[config.mk]
export PLATFORM = asap7
export DESIGN_NAME = fp_align_unit
export DESIGN_NICKNAME = d
export VERILOG_FILES = /design/src/rtl/fp_align_pkg.sv /design/src/rtl/fp_mag_compare.sv /design/src/rtl/fp_align_unit.sv
export SDC_FILE = /design/constraint.sdc
export NUM_CORES = 1
export LEC_CHECK = 0
export BUFFER_PORTS_ARGS = -buffer_cell BUFx2_ASAP7_75t_R
export CORE_UTILIZATION = 50
export CORNER = TC
export CTS_BUF_LIST = BUFx16f_ASAP7_75t_R
export CTS_CLUSTER_SIZE = 8
export DETAILED_ROUTE_END_ITERATION = 8
export PLACE_DENSITY = 0.73
export SLEW_MARGIN = 10
export SYNTH_ARGS = -nofsm -noshare
export SYNTH_HDL_FRONTEND = slang
export SYNTH_HIERARCHICAL = 1
export SYNTH_MINIMUM_KEEP_SIZE = 0
export SYNTH_SLANG_ARGS = --single-unit
[constraint.sdc]
# times in ps, capacitances in fF
create_clock -name clk -period 770 [get_ports clk]
set_input_delay 0 -clock clk [delete_from_list [all_inputs] [get_ports clk]]
set_output_delay 0 -clock clk [all_outputs]
set_load 5 [all_outputs]
[src/rtl/fp_align_pkg.sv]
// Shared types and sizing helpers for the floating-point operand-alignment stage.
package fp_align_pkg;

  typedef enum logic [1:0] {
    IDLE    = 2'd0,
    COMPARE = 2'd1,
    SHIFT   = 2'd2,
    DONE    = 2'd3
  } align_state_t;

  localparam int GR_W = 2;

  // Aligned fraction keeps guard and round bits below the fraction LSB.
  function automatic int sr_width(input int frac_w);
    return frac_w + GR_W;
  endfunction

endpackage

[src/rtl/fp_mag_compare.sv]
// Combinational magnitude compare of two (exponent, fraction) operands.
module fp_mag_compare #(
  parameter int EXP_W  = 4,
  parameter int FRAC_W = 4
) (
  input  logic [EXP_W-1:0]  exp_a_i,
  input  logic [EXP_W-1:0]  exp_b_i,
  input  logic [FRAC_W-1:0] frac_a_i,
  input  logic [FRAC_W-1:0] frac_b_i,
  output logic              b_larger_o,
  output logic [EXP_W-1:0]  exp_diff_o
);

  logic [EXP_W:0]  ediff;
  logic [EXP_W:0]  ediff_neg;
  logic [FRAC_W:0] fdiff;

  // The extra MSB of each subtraction is the borrow, i.e. "B is larger".
  assign ediff     = {1'b0, exp_a_i} - {1'b0, exp_b_i};
  assign ediff_neg = '0 - ediff;
  assign fdiff     = {1'b0, frac_a_i} - {1'b0, frac_b_i};

  assign b_larger_o = (ediff == '0) ? fdiff[FRAC_W] : ediff[EXP_W];
  assign exp_diff_o = ediff[EXP_W] ? ediff_neg[EXP_W-1:0] : ediff[EXP_W-1:0];

endmodule

[src/rtl/fp_align_unit.sv]
// Orders two operands by magnitude and right-aligns the smaller fraction one bit per cycle.
module fp_align_unit
  import fp_align_pkg::*;
#(
  parameter int EXP_W  = 4,
  parameter int FRAC_W = 4
) (
  input  logic                          clk,
  input  logic                          rst,
  input  logic                          in_valid,
  output logic                          in_ready,
  input  logic [EXP_W-1:0]              exp_a,
  input  logic [EXP_W-1:0]              exp_b,
  input  logic [FRAC_W-1:0]             frac_a,
  input  logic [FRAC_W-1:0]             frac_b,
  output logic                          out_valid,
  input  logic                          out_ready,
  output logic [EXP_W-1:0]              big_exp,
  output logic [FRAC_W-1:0]             big_frac,
  output logic [sr_width(FRAC_W)-1:0]   small_frac,
  output logic                          sticky,
  output logic [EXP_W-1:0]              exp_diff,
  output logic                          swapped
);

  localparam int SR_W = sr_width(FRAC_W);

  align_state_t      state_q, state_d;
  logic [EXP_W-1:0]  ea_q, ea_d, eb_q, eb_d;
  logic [FRAC_W-1:0] fa_q, fa_d, fb_q, fb_d;
  logic [EXP_W-1:0]  cnt_q, cnt_d;
  logic [SR_W-1:0]   sr_q, sr_d;
  logic              sticky_q, sticky_d;
  logic              vld_q, vld_d;
  logic [EXP_W-1:0]  big_exp_q, big_exp_d;
  logic [FRAC_W-1:0] big_frac_q, big_frac_d;
  logic [EXP_W-1:0]  diff_q, diff_d;
  logic              swap_q, swap_d;

  logic              cmp_b_larger;
  logic [EXP_W-1:0]  cmp_diff;
  logic [SR_W-1:0]   sr_shr;
  logic [EXP_W-1:0]  cnt_dec;

  fp_mag_compare #(.EXP_W(EXP_W), .FRAC_W(FRAC_W)) u_cmp (
    .exp_a_i    (ea_q),
    .exp_b_i    (eb_q),
    .frac_a_i   (fa_q),
    .frac_b_i   (fb_q),
    .b_larger_o (cmp_b_larger),
    .exp_diff_o (cmp_diff)
  );

  assign sr_shr  = sr_q >> 1;
  assign cnt_dec = cnt_q - 1'b1;

  always_comb begin
    state_d    = state_q;
    ea_d       = ea_q;
    eb_d       = eb_q;
    fa_d       = fa_q;
    fb_d       = fb_q;
    cnt_d      = cnt_q;
    sr_d       = sr_q;
    sticky_d   = sticky_q;
    vld_d      = vld_q;
    big_exp_d  = big_exp_q;
    big_frac_d = big_frac_q;
    diff_d     = diff_q;
    swap_d     = swap_q;
    case (state_q)
      IDLE: begin
        if (in_valid) begin
          ea_d    = exp_a;
          eb_d    = exp_b;
          fa_d    = frac_a;
          fb_d    = frac_b;
          state_d = COMPARE;
        end
      end
      COMPARE: begin
        swap_d     = cmp_b_larger;
        big_exp_d  = cmp_b_larger ? eb_q : ea_q;
        big_frac_d = cmp_b_larger ? fb_q : fa_q;
        diff_d     = cmp_diff;
        sr_d       = {(cmp_b_larger ? fa_q : fb_q), {GR_W{1'b0}}};
        cnt_d      = cmp_diff;
        sticky_d   = 1'b0;
        if (cmp_diff == '0) begin
          vld_d   = 1'b1;
          state_d = DONE;
        end else begin
          state_d = SHIFT;
        end
      end
      SHIFT: begin
        sr_d     = sr_shr;
        sticky_d = sticky_q | sr_q[0];
        cnt_d    = cnt_dec;
        // Once the register is empty, more shifts cannot change it or sticky.
        if (cnt_dec == '0 || sr_shr == '0) begin
          vld_d   = 1'b1;
          state_d = DONE;
        end
      end
      DONE: begin
        if (out_ready) begin
          vld_d   = 1'b0;
          state_d = IDLE;
        end
      end
      default: state_d = IDLE;
    endcase
  end

  always_ff @(posedge clk or posedge rst) begin
    if (rst) begin
      state_q    <= IDLE;
      ea_q       <= '0;
      eb_q       <= '0;
      fa_q       <= '0;
      fb_q       <= '0;
      cnt_q      <= '0;
      sr_q       <= '0;
      sticky_q   <= 1'b0;
      vld_q      <= 1'b0;
      big_exp_q  <= '0;
      big_frac_q <= '0;
      diff_q     <= '0;
      swap_q     <= 1'b0;
    end else begin
      state_q    <= state_d;
      ea_q       <= ea_d;
      eb_q       <= eb_d;
      fa_q       <= fa_d;
      fb_q       <= fb_d;
      cnt_q      <= cnt_d;
      sr_q       <= sr_d;
      sticky_q   <= sticky_d;
      vld_q      <= vld_d;
      big_exp_q  <= big_exp_d;
      big_frac_q <= big_frac_d;
      diff_q     <= diff_d;
      swap_q     <= swap_d;
    end
  end

  assign in_ready   = (state_q == IDLE);
  assign out_valid  = vld_q;
  assign big_exp    = big_exp_q;
  assign big_frac   = big_frac_q;
  assign small_frac = sr_q;
  assign sticky     = sticky_q;
  assign exp_diff   = diff_q;
  assign swapped    = swap_q;

endmodule
# ---- Yosys cells after proc, flatten, opt, wreduce, memory -nomap -nowiden
# Cells that the tools add are included.
dict set report op_classes {
  n_bitwise 1
  reduce_logical 11
  eq_ne 7
  addsub 4
  n_mux 17
}
# operator count
set ops {}
lappend ops {{$mux W4} 4}
lappend ops {{$pmux W6 S2} 1}
lappend ops {{$sub A4 B4 Y5} 2}
lappend ops {{$logic_not A4 Y1} 2}
lappend ops {{$ne A2 B2 Y1 const B} 4}
lappend ops {{$pmux W2 S4} 1}
lappend ops {{$pmux W4 S2} 1}
lappend ops {{$logic_not A6 Y1} 1}
lappend ops {{$mux W2} 3}
lappend ops {{$logic_not A5 Y1} 1}
lappend ops {{$mux W1} 5}
lappend ops {{$eq A2 B2 Y1 const B} 2}
lappend ops {{$reduce_and A4 Y1} 1}
lappend ops {{$sub A1 B4 Y4 const A} 1}
lappend ops {{$sub A4 B1 Y4 const B} 1}
lappend ops {{$pmux W1 S3} 1}
lappend ops {{$reduce_and A3 Y1} 1}
lappend ops {{$reduce_bool A3 Y1} 1}
lappend ops {{$eq A2 B1 Y1 const B} 1}
lappend ops {{$logic_not A2 Y1} 1}
lappend ops {{$pmux W1 S2} 1}
lappend ops {{$reduce_and A2 Y1} 1}
lappend ops {{$reduce_bool A2 Y1} 1}
lappend ops {{$logic_or A1 B1 Y1} 1}
lappend ops {{$or A1 B1 Y1} 1}
dict set report word_totals {
  regBits 43
  inputBits 20
}

# ---- Logic depth before layout (Yosys ltp)
# Gate-level depths: netlist of run 1.
dict set report depth {
  ltp_word 6
  depth_mapped 14
  mapped_depth_nobuf 12
}

# ---- Hierarchy
# The synthesis of run 1 kept the hierarchy.
# module seq_area_each_um2 cells_each area_each_um2 n_inst
set modules_own_cells {}
lappend modules_own_cells {fp_align_unit 16.300 239 33.359 1}
lappend modules_own_cells {fp_mag_compare 0.000 33 3.660 1}

# ---- Worst setup path after synthesis of run 1
# OpenSTA, ideal clock, no wires.
dict set report synth_path {
  path_kind {reg2reg}
  start {register ea_q[0]}
  end {register sr_q[4], in the netlist small_frac[4]}
  arrival_ps 418.2
  period_less_slack_ps 426.7
  n_path_buf 2
  setup_slack_ps 343.3
  stages_incl_launch_ff 15
  t_required_ps 761.5
  path_cell_list {DFFASRHQNx1 INVx1 INVx1 AND2x2 FAx1 FAx1 AND3x1 OA211x2 AO21x1 BUFx6f INVx5 BUFx6f NAND2x1 AO32x1 AO21x1}
}
dict set report synth_between {
  elab_chain_cells 5
}
# item line
set synth_rtl {}
lappend synth_rtl {{start: declaration} fp_align_unit.sv:29} ;# logic [EXP_W-1:0] ea_q, ea_d, eb_q, eb_d;
lappend synth_rtl {{start signal: assignment} fp_align_unit.sv:119} ;# ea_q <= '0;
lappend synth_rtl {{start signal: assignment} fp_align_unit.sv:133} ;# ea_q <= ea_d;
lappend synth_rtl {{$sub A4 B4 Y5 (*)} fp_mag_compare.sv:19} ;# assign ediff = {1'b0, exp_a_i} - {1'b0, exp_b_i};
lappend synth_rtl {{$logic_not A5 Y1} fp_mag_compare.sv:23} ;# assign b_larger_o = (ediff == '0) ? fdiff[FRAC_W] : ediff[EXP_W];
lappend synth_rtl {{$mux W1 (*)} fp_mag_compare.sv:23}
lappend synth_rtl {{named net cmp_b_larger} fp_align_unit.sv:40} ;# logic cmp_b_larger;
lappend synth_rtl {{$mux W4 (*)} fp_align_unit.sv:86} ;# sr_d = {(cmp_b_larger ? fa_q : fb_q), {GR_W{1'b0}}};
lappend synth_rtl {{$pmux W6 S2 (*)} fp_align_unit.sv:71} ;# case (state_q)
lappend synth_rtl {{end signal: assignment} fp_align_unit.sv:138} ;# sr_q <= sr_d;
lappend synth_rtl {{end: declaration} fp_align_unit.sv:32} ;# logic [SR_W-1:0] sr_q, sr_d;
# Mark *: on every way through the listed nets, which the timed path passes. The rest lies on a longest branch.
# A chain may end at the register's enable or synchronous reset.

# ---- Final worst setup path of run 1
dict set report layout_path {
  start {register ea_q[0]}
  end {register big_frac_q[1], in the netlist big_frac[1]}
}
dict set report layout_between {
  elab_chain_cells 4
}
# item line
set layout_rtl {}
lappend layout_rtl {{$sub A4 B4 Y5 (*)} fp_mag_compare.sv:19}
lappend layout_rtl {{$logic_not A5 Y1} fp_mag_compare.sv:23}
lappend layout_rtl {{$mux W1 (*)} fp_mag_compare.sv:23}
lappend layout_rtl {{named net cmp_b_larger} fp_align_unit.sv:40}
lappend layout_rtl {{$mux W4 (*)} fp_align_unit.sv:84} ;# big_frac_d = cmp_b_larger ? fb_q : fa_q;
lappend layout_rtl {{end signal: assignment} fp_align_unit.sv:142} ;# big_frac_q <= big_frac_d;
lappend layout_rtl {{end: declaration} fp_align_unit.sv:36} ;# logic [FRAC_W-1:0] big_frac_q, big_frac_d;
# Marks and branches as above.

==> run_results.csv, run 1 <==
group,metric,value,unit
sta,fin_setup_tns,0,ps
setup_path,rrSetupSlack,298,ps
sta,finalSetupViolations,0,
route,antenna_left,0,
place,place_congestion,0.516,
sta,fmax,2.12,GHz
yosys,synth_cells,272,
yosys,synthAdderAreaFrac,0.0146,
route,post_drt_wl_per_cell,1.58,um
clock_tree,clkTransAtPathRegs,11,ps
setup_path,critPathBufInv,3,
setup_path,path_class,"register to register",
yosys,synthSimpleGateAreaFrac,0.128,
setup_path,worst_path_largest_cell_delay,77,ps
yosys,yosysSeqAreaShare,0.440,
global_routing,grt_pass1_vias,2550,
layout,final_cell_area,45.6,sq um
floorplanning,ioPinCount,42,
layout,nNetsFinal,395,
global_routing,grt_overflow,0,
clock_tree,clk_path_buf_depth,2,
setup_path,cp_cell_sequence,"INVx1 -> INVx1 -> AND2x2 -> FAx1 -> FAx1 -> AND3x1 -> OA211x2 -> AO21x1 -> INVx5 -> NAND2x1 -> OA211x2 -> AO21x1",
layout,area_growth,23.2,%
sta,min_period_over_period,0.613,
global_routing,grt_max_degree,44,
floorplanning,rows,31,
yosys,netlist_area,37.0,sq um
sta,min_period,472,ps
setup_path,crit_end,"big_frac[1]",
layout,antennaDiodeCount,0,
run,drv_cap,0,
clock_tree,clockRootBuffer,"BUFx16f",
setup_path,cpMaxStageDelayCell,"FAx1",
floorplanning,die_w,10.6,um
hold_path,hold_start,"exp_b[1]",
pwr,irDropWorstVdd,2.99,mV
setup_path,r2r-start,"ea_q[0]",
pwr,p_leak,0.0304,uW
setup_path,rr_endpoint,"big_frac[1]",
route,wl,690,um
clock_tree,cts_made_buffers,5,
setup_path,crit_fanout,18,
clock_tree,clkSinkCount,43,
yosys,synth-compound-area-share,0.260,
global_routing,grt_pass1_wl,1170,um
sta,hold_ws,0.698,ps
clock_tree,tritoncts,"done",
sta,finalMaxSlewViolations,0,
route,drc_errors,0,
floorplanning,start_util,0.518,
sta,clock_skew,2.54,ps
layout,drive_above_1_share,0.366,
yosys,synth_comb_area_leader,"compound AO/OA/AOI/OAI gates",
place,dp_hpwl,508,um
place,portBuffers,41,
hold_path,hold_path.class,"primary input to register",
route,viasPerCell,6.08,
setup_path,cp.depth,12,
outcome,outcome,"complete, no violations",
clock_tree,cts_setup_buffers,0,
clock_tree,ctsHtreeMaxLevel,2,
pwr,cellPowerDensity,11900,nW/um^2
clock_tree,insertion_delay,40,ps
setup_path,path_delay_family,"compound AO/OA/AOI/OAI gates",
yosys,yosysWarnings,33,
sta,maxSlewHeadroom,0.440,
setup_path,crit_start,"ea_q[0]",
setup_path,cp_data_required_time,791,ps
yosys,avgSynthCellArea,0.136,sq um
setup_path,cp-start-kind,"register",
sta,final-hold-violation-count,0,
clock_tree,cts_resized,0,
yosys,ys_seq_elements,43,
setup_path,critPathArrivalTime,493,ps
layout,layout_common_cells,"BUFx2, INVx1, DFFASRHQNx1, TIEHIx1, AO21x1",
pwr,p_total,545,uW
yosys,synthDistinctLibCells,38,
global_routing,grtUsageTotal,0.0804,
layout,layout_commonest_cell,"BUFx2",
route,dr.first_iter.drc_count,72,
floorplanning,core,71.4,sq um
clock_tree,hold_buffers,21,
route,dr.pass1.iters,3,
setup_path,worst_r2r_path_depth,12,
place,placed_area,42.1,sq um
layout,final_util,0.639,
floorplanning,die_area,112,sq um
yosys,synth_xor_area_frac,0.0441,
route,via_count,2650,
floorplanning,die_y,10.6,um
sta,rsz0062_at_grt,"false",
setup_path,crit_path_end_kind,"register",
sta,worstMarginPinSlew,179,ps
## tightest hold or removal path: cells and delay by family
kind	cells	cell delay (ps)
buffers and inverters	2	32
AO/OA/AOI/OAI	1	22
## report_power, final
group / internal (uW) / leakage, uW / switching [uW]
Clock: 45.7 / 0.00269 / 25.5
Sequential: 116 / 0.00774 / 31.1
Combinational: 155 / 0.0199 / 171
## state kept, by name, indices dropped and copies added, names as in the netlist
signal	count
small_frac	6
out_valid	1
swapped	1
state_q	2
cnt_q	4
big_exp	4
ea_q	4
fa_q	4
exp_diff	4
sticky	1
fb_q	4
eb_q	4
big_frac	4
## worst min path at each step
stage | end | slack (ps) | cells past startpoint
finish | eb_q[1] | 0.7 | 3
global route | fb_q[1] | 0.5 | 3
CTS | fa_q[0] | 0.09 | 3
detailed placement | fa_q[2] | 27 | 2
global placement | eb_q[3] | 27 | 2
floorplan | ea_q[0] | 11 | 1
## metal layers
metal	wire length (um)	vias up	GRT usage
M1	-	1044	-
M4	55	25	0.0250
M6	0	0	0
M5	27	0	0.0272
M3	337	122	0.159
M2	270	1459	0.183
M7	0	-	0
## synth_stat cells (all sizes together)
| master | count | area [sq um] |
|---|---|---|
| INV | 56 | 2.54 |
| DFFASRHQN | 43 | 16.3 |
| AO21 | 42 | 3.69 |
| OA21 | 24 | 2.45 |
| NAND2 | 18 | 1.63 |
| OA211 | 17 | 1.98 |
| BUF | 14 | 1.63 |
| OR3 | 9 | 0.787 |
| NOR2 | 8 | 0.700 |
| XNOR2 | 7 | 1.15 |
| AND2 | 4 | 0.467 |
| AND3 | 4 | 0.350 |
| OR2 | 3 | 0.262 |
| XOR2 | 3 | 0.481 |
| AND4 | 2 | 0.204 |
| AO22 | 2 | 0.262 |
| AO32 | 2 | 0.233 |
| AOI21 | 2 | 0.233 |
| FA | 2 | 0.408 |
| OR4 | 2 | 0.204 |
| AND5 | 1 | 0.117 |
| AO222 | 1 | 0.175 |
| AOI211 | 1 | 0.175 |
| AOI22 | 1 | 0.146 |
| MAJ | 1 | 0.131 |
| OA22 | 1 | 0.146 |
| OAI21 | 1 | 0.117 |
| TIEHI | 1 | 0.0437 |
## cell families (layout without fill, tap and decap cells)
| group | after synthesis | count (layout) |
|---|---|---|
| other | 1 | 43 |
| XOR/XNOR | 10 | 10 |
| buffers and inverters | 70 | 130 |
| AO/OA/AOI/OAI | 94 | 94 |
| flip-flops | 43 | 43 |
| adder cells (fa/ha/maj) | 3 | 3 |
| AND/OR/NAND/NOR | 51 | 51 |
## layout make-up
| cell class | instances | area, sq um |
|---|---|---|
| well taps | 62 | 1.81 |
| tie cells | 43 | 1.88 |
| flip-flops and latches | 43 | 16.3 |
| multi-input cells | 158 | 16.5 |
| clock buffers | 5 | 1.60 |
| clock inverters | 3 | 0.160 |
| fillers | 393 | 25.8 |
| repair buffers | 66 | 4.83 |
| inverters | 56 | 2.54 |
## per-stage QoR
step,worst slack [ps],instances
2_1_floorplan,343,314
3_3_place_gp,319,404
3_5_place_dp,305,404
4_1_cts,302,433
5_1_grt,281,436
6_report,298,436
(Power assumes the default switching activity.)
==> inputs of run 2 (changes only) <==
--- a/config.mk
+++ b/config.mk
@@ -5,6 +5,7 @@
 export SDC_FILE = /design/constraint.sdc
 export NUM_CORES = 1
 export LEC_CHECK = 0
+export ABC_AREA = 1
 export BUFFER_PORTS_ARGS = -buffer_cell BUFx2_ASAP7_75t_R
 export CORE_UTILIZATION = 50
 export CORNER = TC
==> constraint.sdc (replaced) <==
# times in ps, capacitances in fF
create_clock -name clk -period 490 [get_ports clk]
set_input_delay 0 -clock clk [delete_from_list [all_inputs] [get_ports clk]]
set_output_delay 0 -clock clk [all_outputs]
set_load 5 [all_outputs]
==> run 2 against run 1 <==
Flip-flop and latch count did not move; fmax rose by 6.3%; non-clock buffer count rose by 10; first-iteration DRC count fell by 42%; die area rose by 1.8%; routed wire length fell by 10%; the run now ends with negative hold slack unresolved; highest routed layer unchanged; global-route usage fell by 0.99 points; utilization rose by 2.1 points.
==> run_results.csv, run 2 <==
group,metric,value,unit
sta,fmax,2.25,GHz
place,place_congestion,0.528,
run,drv_cap,0,
global_routing,grt_pass1_wl,1050,um
sta,finalSetupViolations,0,
setup_path,cpMaxStageDelayCell,"DFFASRHQNx1",
setup_path,cp_common_cell,"INVx1",
route,dr.first_iter.drc_count,42,
yosys,ys_seq_elements,43,
sta,clock_skew,3.01,ps
layout,seq_area,16.3,sq um
yosys,synth_area_leaders,"DFFASRHQNx1, AO21x1, INVx1",
setup_path,cp-start-kind,"register",
setup_path,cp_data_required_time,510,ps
sta,min_period_over_period,0.906,
clock_tree,clkTransAtPathRegs,11,ps
layout,fillers,404,
setup_path,worst_r2r_path_depth,13,
hold_path,hold_path.class,"primary input to async pin",
floorplanning,rows,31,
floorplanning,ioPinCount,42,
sta,final-hold-violation-count,5,
route,post_drt_wl_per_cell,1.36,um
setup_path,critPathBufInv,4,
yosys,avgSynthCellArea,0.136,sq um
clock_tree,cts_resized,0,
setup_path,worst_path_largest_cell_delay,69,ps
route,route.m4.wl,58,um
yosys,synth_ff_type,"DFFASRHQNx1",
setup_path,crit_path_end_kind,"register",
setup_path,path_class,"register to register",
global_routing,grt_max_degree,44,
route,drc_errors,0,
clock_tree,tritoncts,"done",
route,wl_m2,232,um
sta,fin_setup_tns,0,ps
place,portBuffers,41,
outcome,violations,"negative hold slack",
sta,maxSlewHeadroom,0.374,
route,antenna_left,0,
setup_path,rrSetupSlack,46,ps
sta,rsz0062_at_grt,"false",
yosys,synth_common_cells,"INVx1, DFFASRHQNx1, AO21x1",
floorplanning,die_area,114,sq um
clock_tree,cts_made_buffers,5,
route,dr_wl_m3,309,um
layout,largest_reg_flops,6,
setup_path,crit_fanout,20,
sta,hold_ws,-4.13,ps
clock_tree,clockRootBuffer,"BUFx16f",
sta,min_period,444,ps
setup_path,path_delay_family,"buffers and inverters",
yosys,synth.most_common_cell,"INVx1",
yosys,synth_cells,278,
layout,drive_above_1_share,0.325,
layout,nNetsFinal,416,
route,wl,620,um
yosys,netlist_area,37.8,sq um
yosys,yosysSeqAreaShare,0.431,
route,dr.pass1.iters,3,
setup_path,cp.depth,13,
yosys,synthDistinctLibCells,37,
layout,area_growth,26.3,%
sta,finalMaxSlewViolations,0,
setup_path,critPathArrivalTime,464,ps
floorplanning,die_w,10.7,um
global_routing,grtUsageTotal,0.0705,
layout,antennaDiodeCount,0,
place,dp_hpwl,456,um
floorplanning,die_y,10.7,um
yosys,async_flop_share,1.00,
route,via_count,2591,
global_routing,grt_overflow,0,
floorplanning,start_util,0.523,
clock_tree,ctsHtreeMaxLevel,2,
floorplanning,core,72.3,sq um
route,viasPerCell,5.68,
global_routing,grt_pass1_vias,2522,
clock_tree,insertion_delay,41,ps
yosys,synth_top_cell_area_share,0.431,
yosys,yosys.area.top_type,"DFFASRHQNx1",
outcome,outcome,"finished with violations",
layout,layout_commonest_cell,"BUFx2",
clock_tree,clkSinkCount,43,
clock_tree,cts_setup_buffers,0,
clock_tree,clk_path_buf_depth,2,
yosys,yosysWarnings,33,
sta,worstMarginPinSlew,200,ps
layout,layout_common_cells,"BUFx2, INVx1, DFFASRHQNx1, TIEHIx1, AO21x1",
setup_path,cp_cell_sequence,"INVx1 -> NOR2x1 -> FAx1 -> FAx1 -> INVx1 -> NOR2x1 -> NAND2x1 -> OAI21x1 -> INVx1 -> BUFx3 -> AO21x1 -> AO21x1 -> NAND2x1",
clock_tree,hold_buffers,33,
layout,multi_input_area,17.4,sq um
[run 2: changes by cell type after synthesis, sizes merged, moves of 10 or more]
cell and delta:
AO21 -13, AO22 +10, NAND2 +12, NOR2 +23
OA21 -15, OA211 -17
[run 2: layout make-up]
type | count | share of cell area
clock inverters | 2 | 0.00244
clock buffers | 5 | 0.0336
flip-flops and latches | 43 | 0.341
well taps | 62 | 0.0379
inverters | 64 | 0.0635
multi-input cells | 161 | 0.365
tie cells | 43 | 0.0394
repair buffers | 76 | 0.117
[run 2: cell families after synthesis]
| logic type | count (synthesis) | share of synthesized area |
|---|---|---|
| other | 1 | 0.00116 |
| xor gates and xnor gates | 8 | 0.0347 |
| adders and majority gates | 3 | 0.0143 |
| buffers and inverters | 73 | 0.107 |
| and+or+nand+nor | 76 | 0.194 |
| AOI/OAI and AO/OA | 74 | 0.218 |
| DFF | 43 | 0.431 |
[run 2: per-layer routing]
metal / GRT usage / part of all wire
M2: 0.148 / 0.37
M3: 0.147 / 0.50
M4: 0.0256 / 0.094
M5: 0.0225 / 0.032
M6: 0 / 0
M7: 0 / 0
[run 2: path summary, 6_finish.rpt]
path,from,end
max,ea_q[0],small_frac[4]
min,rst,small_frac[0]
max reg2reg,ea_q[0],small_frac[4]
min reg2reg,out_valid,out_valid
max in group asynchronous,rst,exp_diff[3]
min in group clk,out_ready,out_valid
[run 2: through the flow]
stage	cells	setup slack (ps)	cell area, sq um	hold slack [ps]	utilization
after floorplan	320	35.3	39.7	7.90	-
after global placement	416	58.3	43.6	24.5	0.603
after detailed placement	416	45.0	43.6	24.8	0.603
after CTS	456	45.3	47.7	4.00	0.660
after global routing	456	26.5	47.7	2.06	0.660
final	456	46.0	47.7	-4.13	0.660
Power of run 2 is not shown: default switching activity piles up to over one toggle a cycle in this logic, so the estimate is an artifact.
==> inputs of run 3 (changes only) <==
--- a/config.mk
+++ b/config.mk
@@ -12,8 +12,9 @@
 export CTS_BUF_LIST = BUFx16f_ASAP7_75t_R
 export CTS_CLUSTER_SIZE = 8
 export DETAILED_ROUTE_END_ITERATION = 8
+export GPL_ROUTABILITY_DRIVEN = 0
 export PLACE_DENSITY = 0.73
-export SLEW_MARGIN = 10
+export SLEW_MARGIN = 40
 export SYNTH_ARGS = -nofsm -noshare
 export SYNTH_HDL_FRONTEND = slang
 export SYNTH_HIERARCHICAL = 1
==> constraint.sdc (replaced) <==
# times in ps, capacitances in fF
create_clock -name clk -period 440 [get_ports clk]
set_input_delay 0 -clock clk [delete_from_list [all_inputs] [get_ports clk]]
set_output_delay 0 -clock clk [all_outputs]
set_load 5 [all_outputs]
==> run 3 against run 2 <==
The run now ends clean; critical path depth is the same; register-to-register slack lost 33 ps; highest routed layer unchanged; setup slack lost 33 ps; global-route usage grew 0.38 points; cell area grew 1.7%; non-clock buffer count grew 5.
==> run_results.csv, run 3 (same netlist as run 2, synthesis figures left out) <==
group,metric,value,unit
outcome,outcome,"complete, no violations",
clock_tree,clockRootBuffer,"BUFx16f",
setup_path,cp_data_required_time,460,ps
sta,worstMarginPinSlew,104,ps
setup_path,crit_end,"small_frac[4]",
route,dr.first_iter.drc_count,51,
setup_path,rrSetupSlack,13,ps
layout,drive_above_1_share,0.338,
route,route.m4.wl,58,um
route,dr.pass1.iters,3,
hold_path,hold_path.class,"primary input to async pin",
route,post_drt_wl_per_cell,1.40,um
clock_tree,cts_made_buffers,5,
sta,finalMaxSlewViolations,0,
sta,min_period_over_period,0.969,
setup_path,worst_r2r_path_depth,13,
clock_tree,clkSinkCount,43,
layout,largest_reg_flops,6,
layout,antennaDiodeCount,0,
setup_path,cp-start-kind,"register",
global_routing,grt_pass1_wl,1090,um
setup_path,path_class,"register to register",
global_routing,grtUsageTotal,0.0743,
sta,clock_skew,3.60,ps
layout,layout_commonest_cell,"BUFx2",
route,wl_m2,242,um
floorplanning,ioPinCount,42,
clock_tree,tritoncts,"done",
place,portBuffers,41,
route,antenna_left,0,
clock_tree,cts_resized,0,
setup_path,critPathArrivalTime,447,ps
route,via_count,2647,
clock_tree,clkTransAtPathRegs,13,ps
setup_path,r2r-start,"ea_q[0]",
floorplanning,die_w,10.7,um
route,wl,649,um
layout,layout_common_cells,"BUFx2, INVx1, DFFASRHQNx1, TIEHIx1, AO21x1",
sta,fmax,2.34,GHz
sta,final-hold-violation-count,0,
setup_path,crit_start,"ea_q[0]",
setup_path,crit_fanout,20,
global_routing,grt_pass1_vias,2556,
clock_tree,ctsHtreeMaxLevel,2,
layout,area_growth,28.4,%
clock_tree,insertion_delay,42,ps
setup_path,rr_endpoint,"small_frac[4]",
global_routing,grt_overflow,0,
route,drc_errors,0,
clock_tree,clk_path_buf_depth,2,
floorplanning,start_util,0.523,
run,drv_cap,0,
route,dr_wl_m3,327,um
floorplanning,rows,31,
global_routing,grt_max_degree,44,
place,dp_hpwl,470,um
sta,maxSlewHeadroom,0.674,
sta,finalSetupViolations,0,
sta,min_period,427,ps
setup_path,crit_path_end_kind,"register",
floorplanning,die_area,114,sq um
layout,final_cell_area,48.6,sq um
route,top_layer,"M5",
floorplanning,core,72.3,sq um
layout,nNetsFinal,421,
place,placed_area,43.7,sq um
floorplanning,die_y,10.7,um
route,viasPerCell,5.73,
==> run 3: cell count changes in the layout (fill, tap and decap cells not counted), sizes merged <==
cell / previous run / this run
BUF: 81 / 86
INV: 66 / 67
==> run 3: stage by stage <==
stage	hold slack (ps)	setup slack, ps	utilization	setup TNS (ps)	std cells
global placement	24.5	19.1	0.604	0	416
finish	2.42	13.5	0.672	0	462
CTS	4.87	8.76	0.663	0	457
floorplan	7.90	-9.94	-	-34.1	320
global route	3.55	-3.93	0.672	-10.4	462
detailed placement	24.7	8.17	0.604	0	416
==> run 3: what timing repair did <==
action	4_1_cts	5_1_grt
setup buffers	0	1
endpoints found under the setup margin	0	11
hold buffers	33	2
hold endpoints to repair	17	8
==> run 3: layer usage <==
layer,up-vias,global-route usage
M7,-,0
M6,0,0
M5,0,0.0214
M4,26,0.0285
M3,125,0.154
M2,1438,0.158
M1,1058,-
==> run 3: worst max-delay path, stage by stage (launching register included) <==
cell and delay [ps]:
DFFASRHQNx1 73, INVx2 20, NOR2x1 17, FAx1 36, FAx1 63, INVx1 26, NOR2x1 21, NAND2x1 13
OAI21x1 27, INVx1 17, BUFx6f 29, AO21x1 26, AO21x1 24, NAND2x1 11
==> run 3: worst min-delay path by stage <==
stage              start       endpoint  slack [ps]  cells after the start
2_1_floorplan  frac_a[0]        fa_q[0]           8                      1
3_3_place_gp    exp_b[2]        eb_q[2]          24                      2
3_5_place_dp    exp_b[1]        eb_q[1]          25                      2
4_1_cts              rst  small_frac[0]           5                      2
5_1_grt              rst      out_valid           4                      4
6_report             rst      out_valid           2                      4
==> run 3: final cells by class <==
class	instances	area (sq um)
clock inverter	3	0.190
sequential	43	16.3
multi-input combinational	161	17.4
inverter	64	3.06
fill	409	23.7
clock buffer	5	1.60
tap	62	1.81
timing repair buffer	81	6.30
tie	43	1.88
Power of run 3 is left out for the same reason.
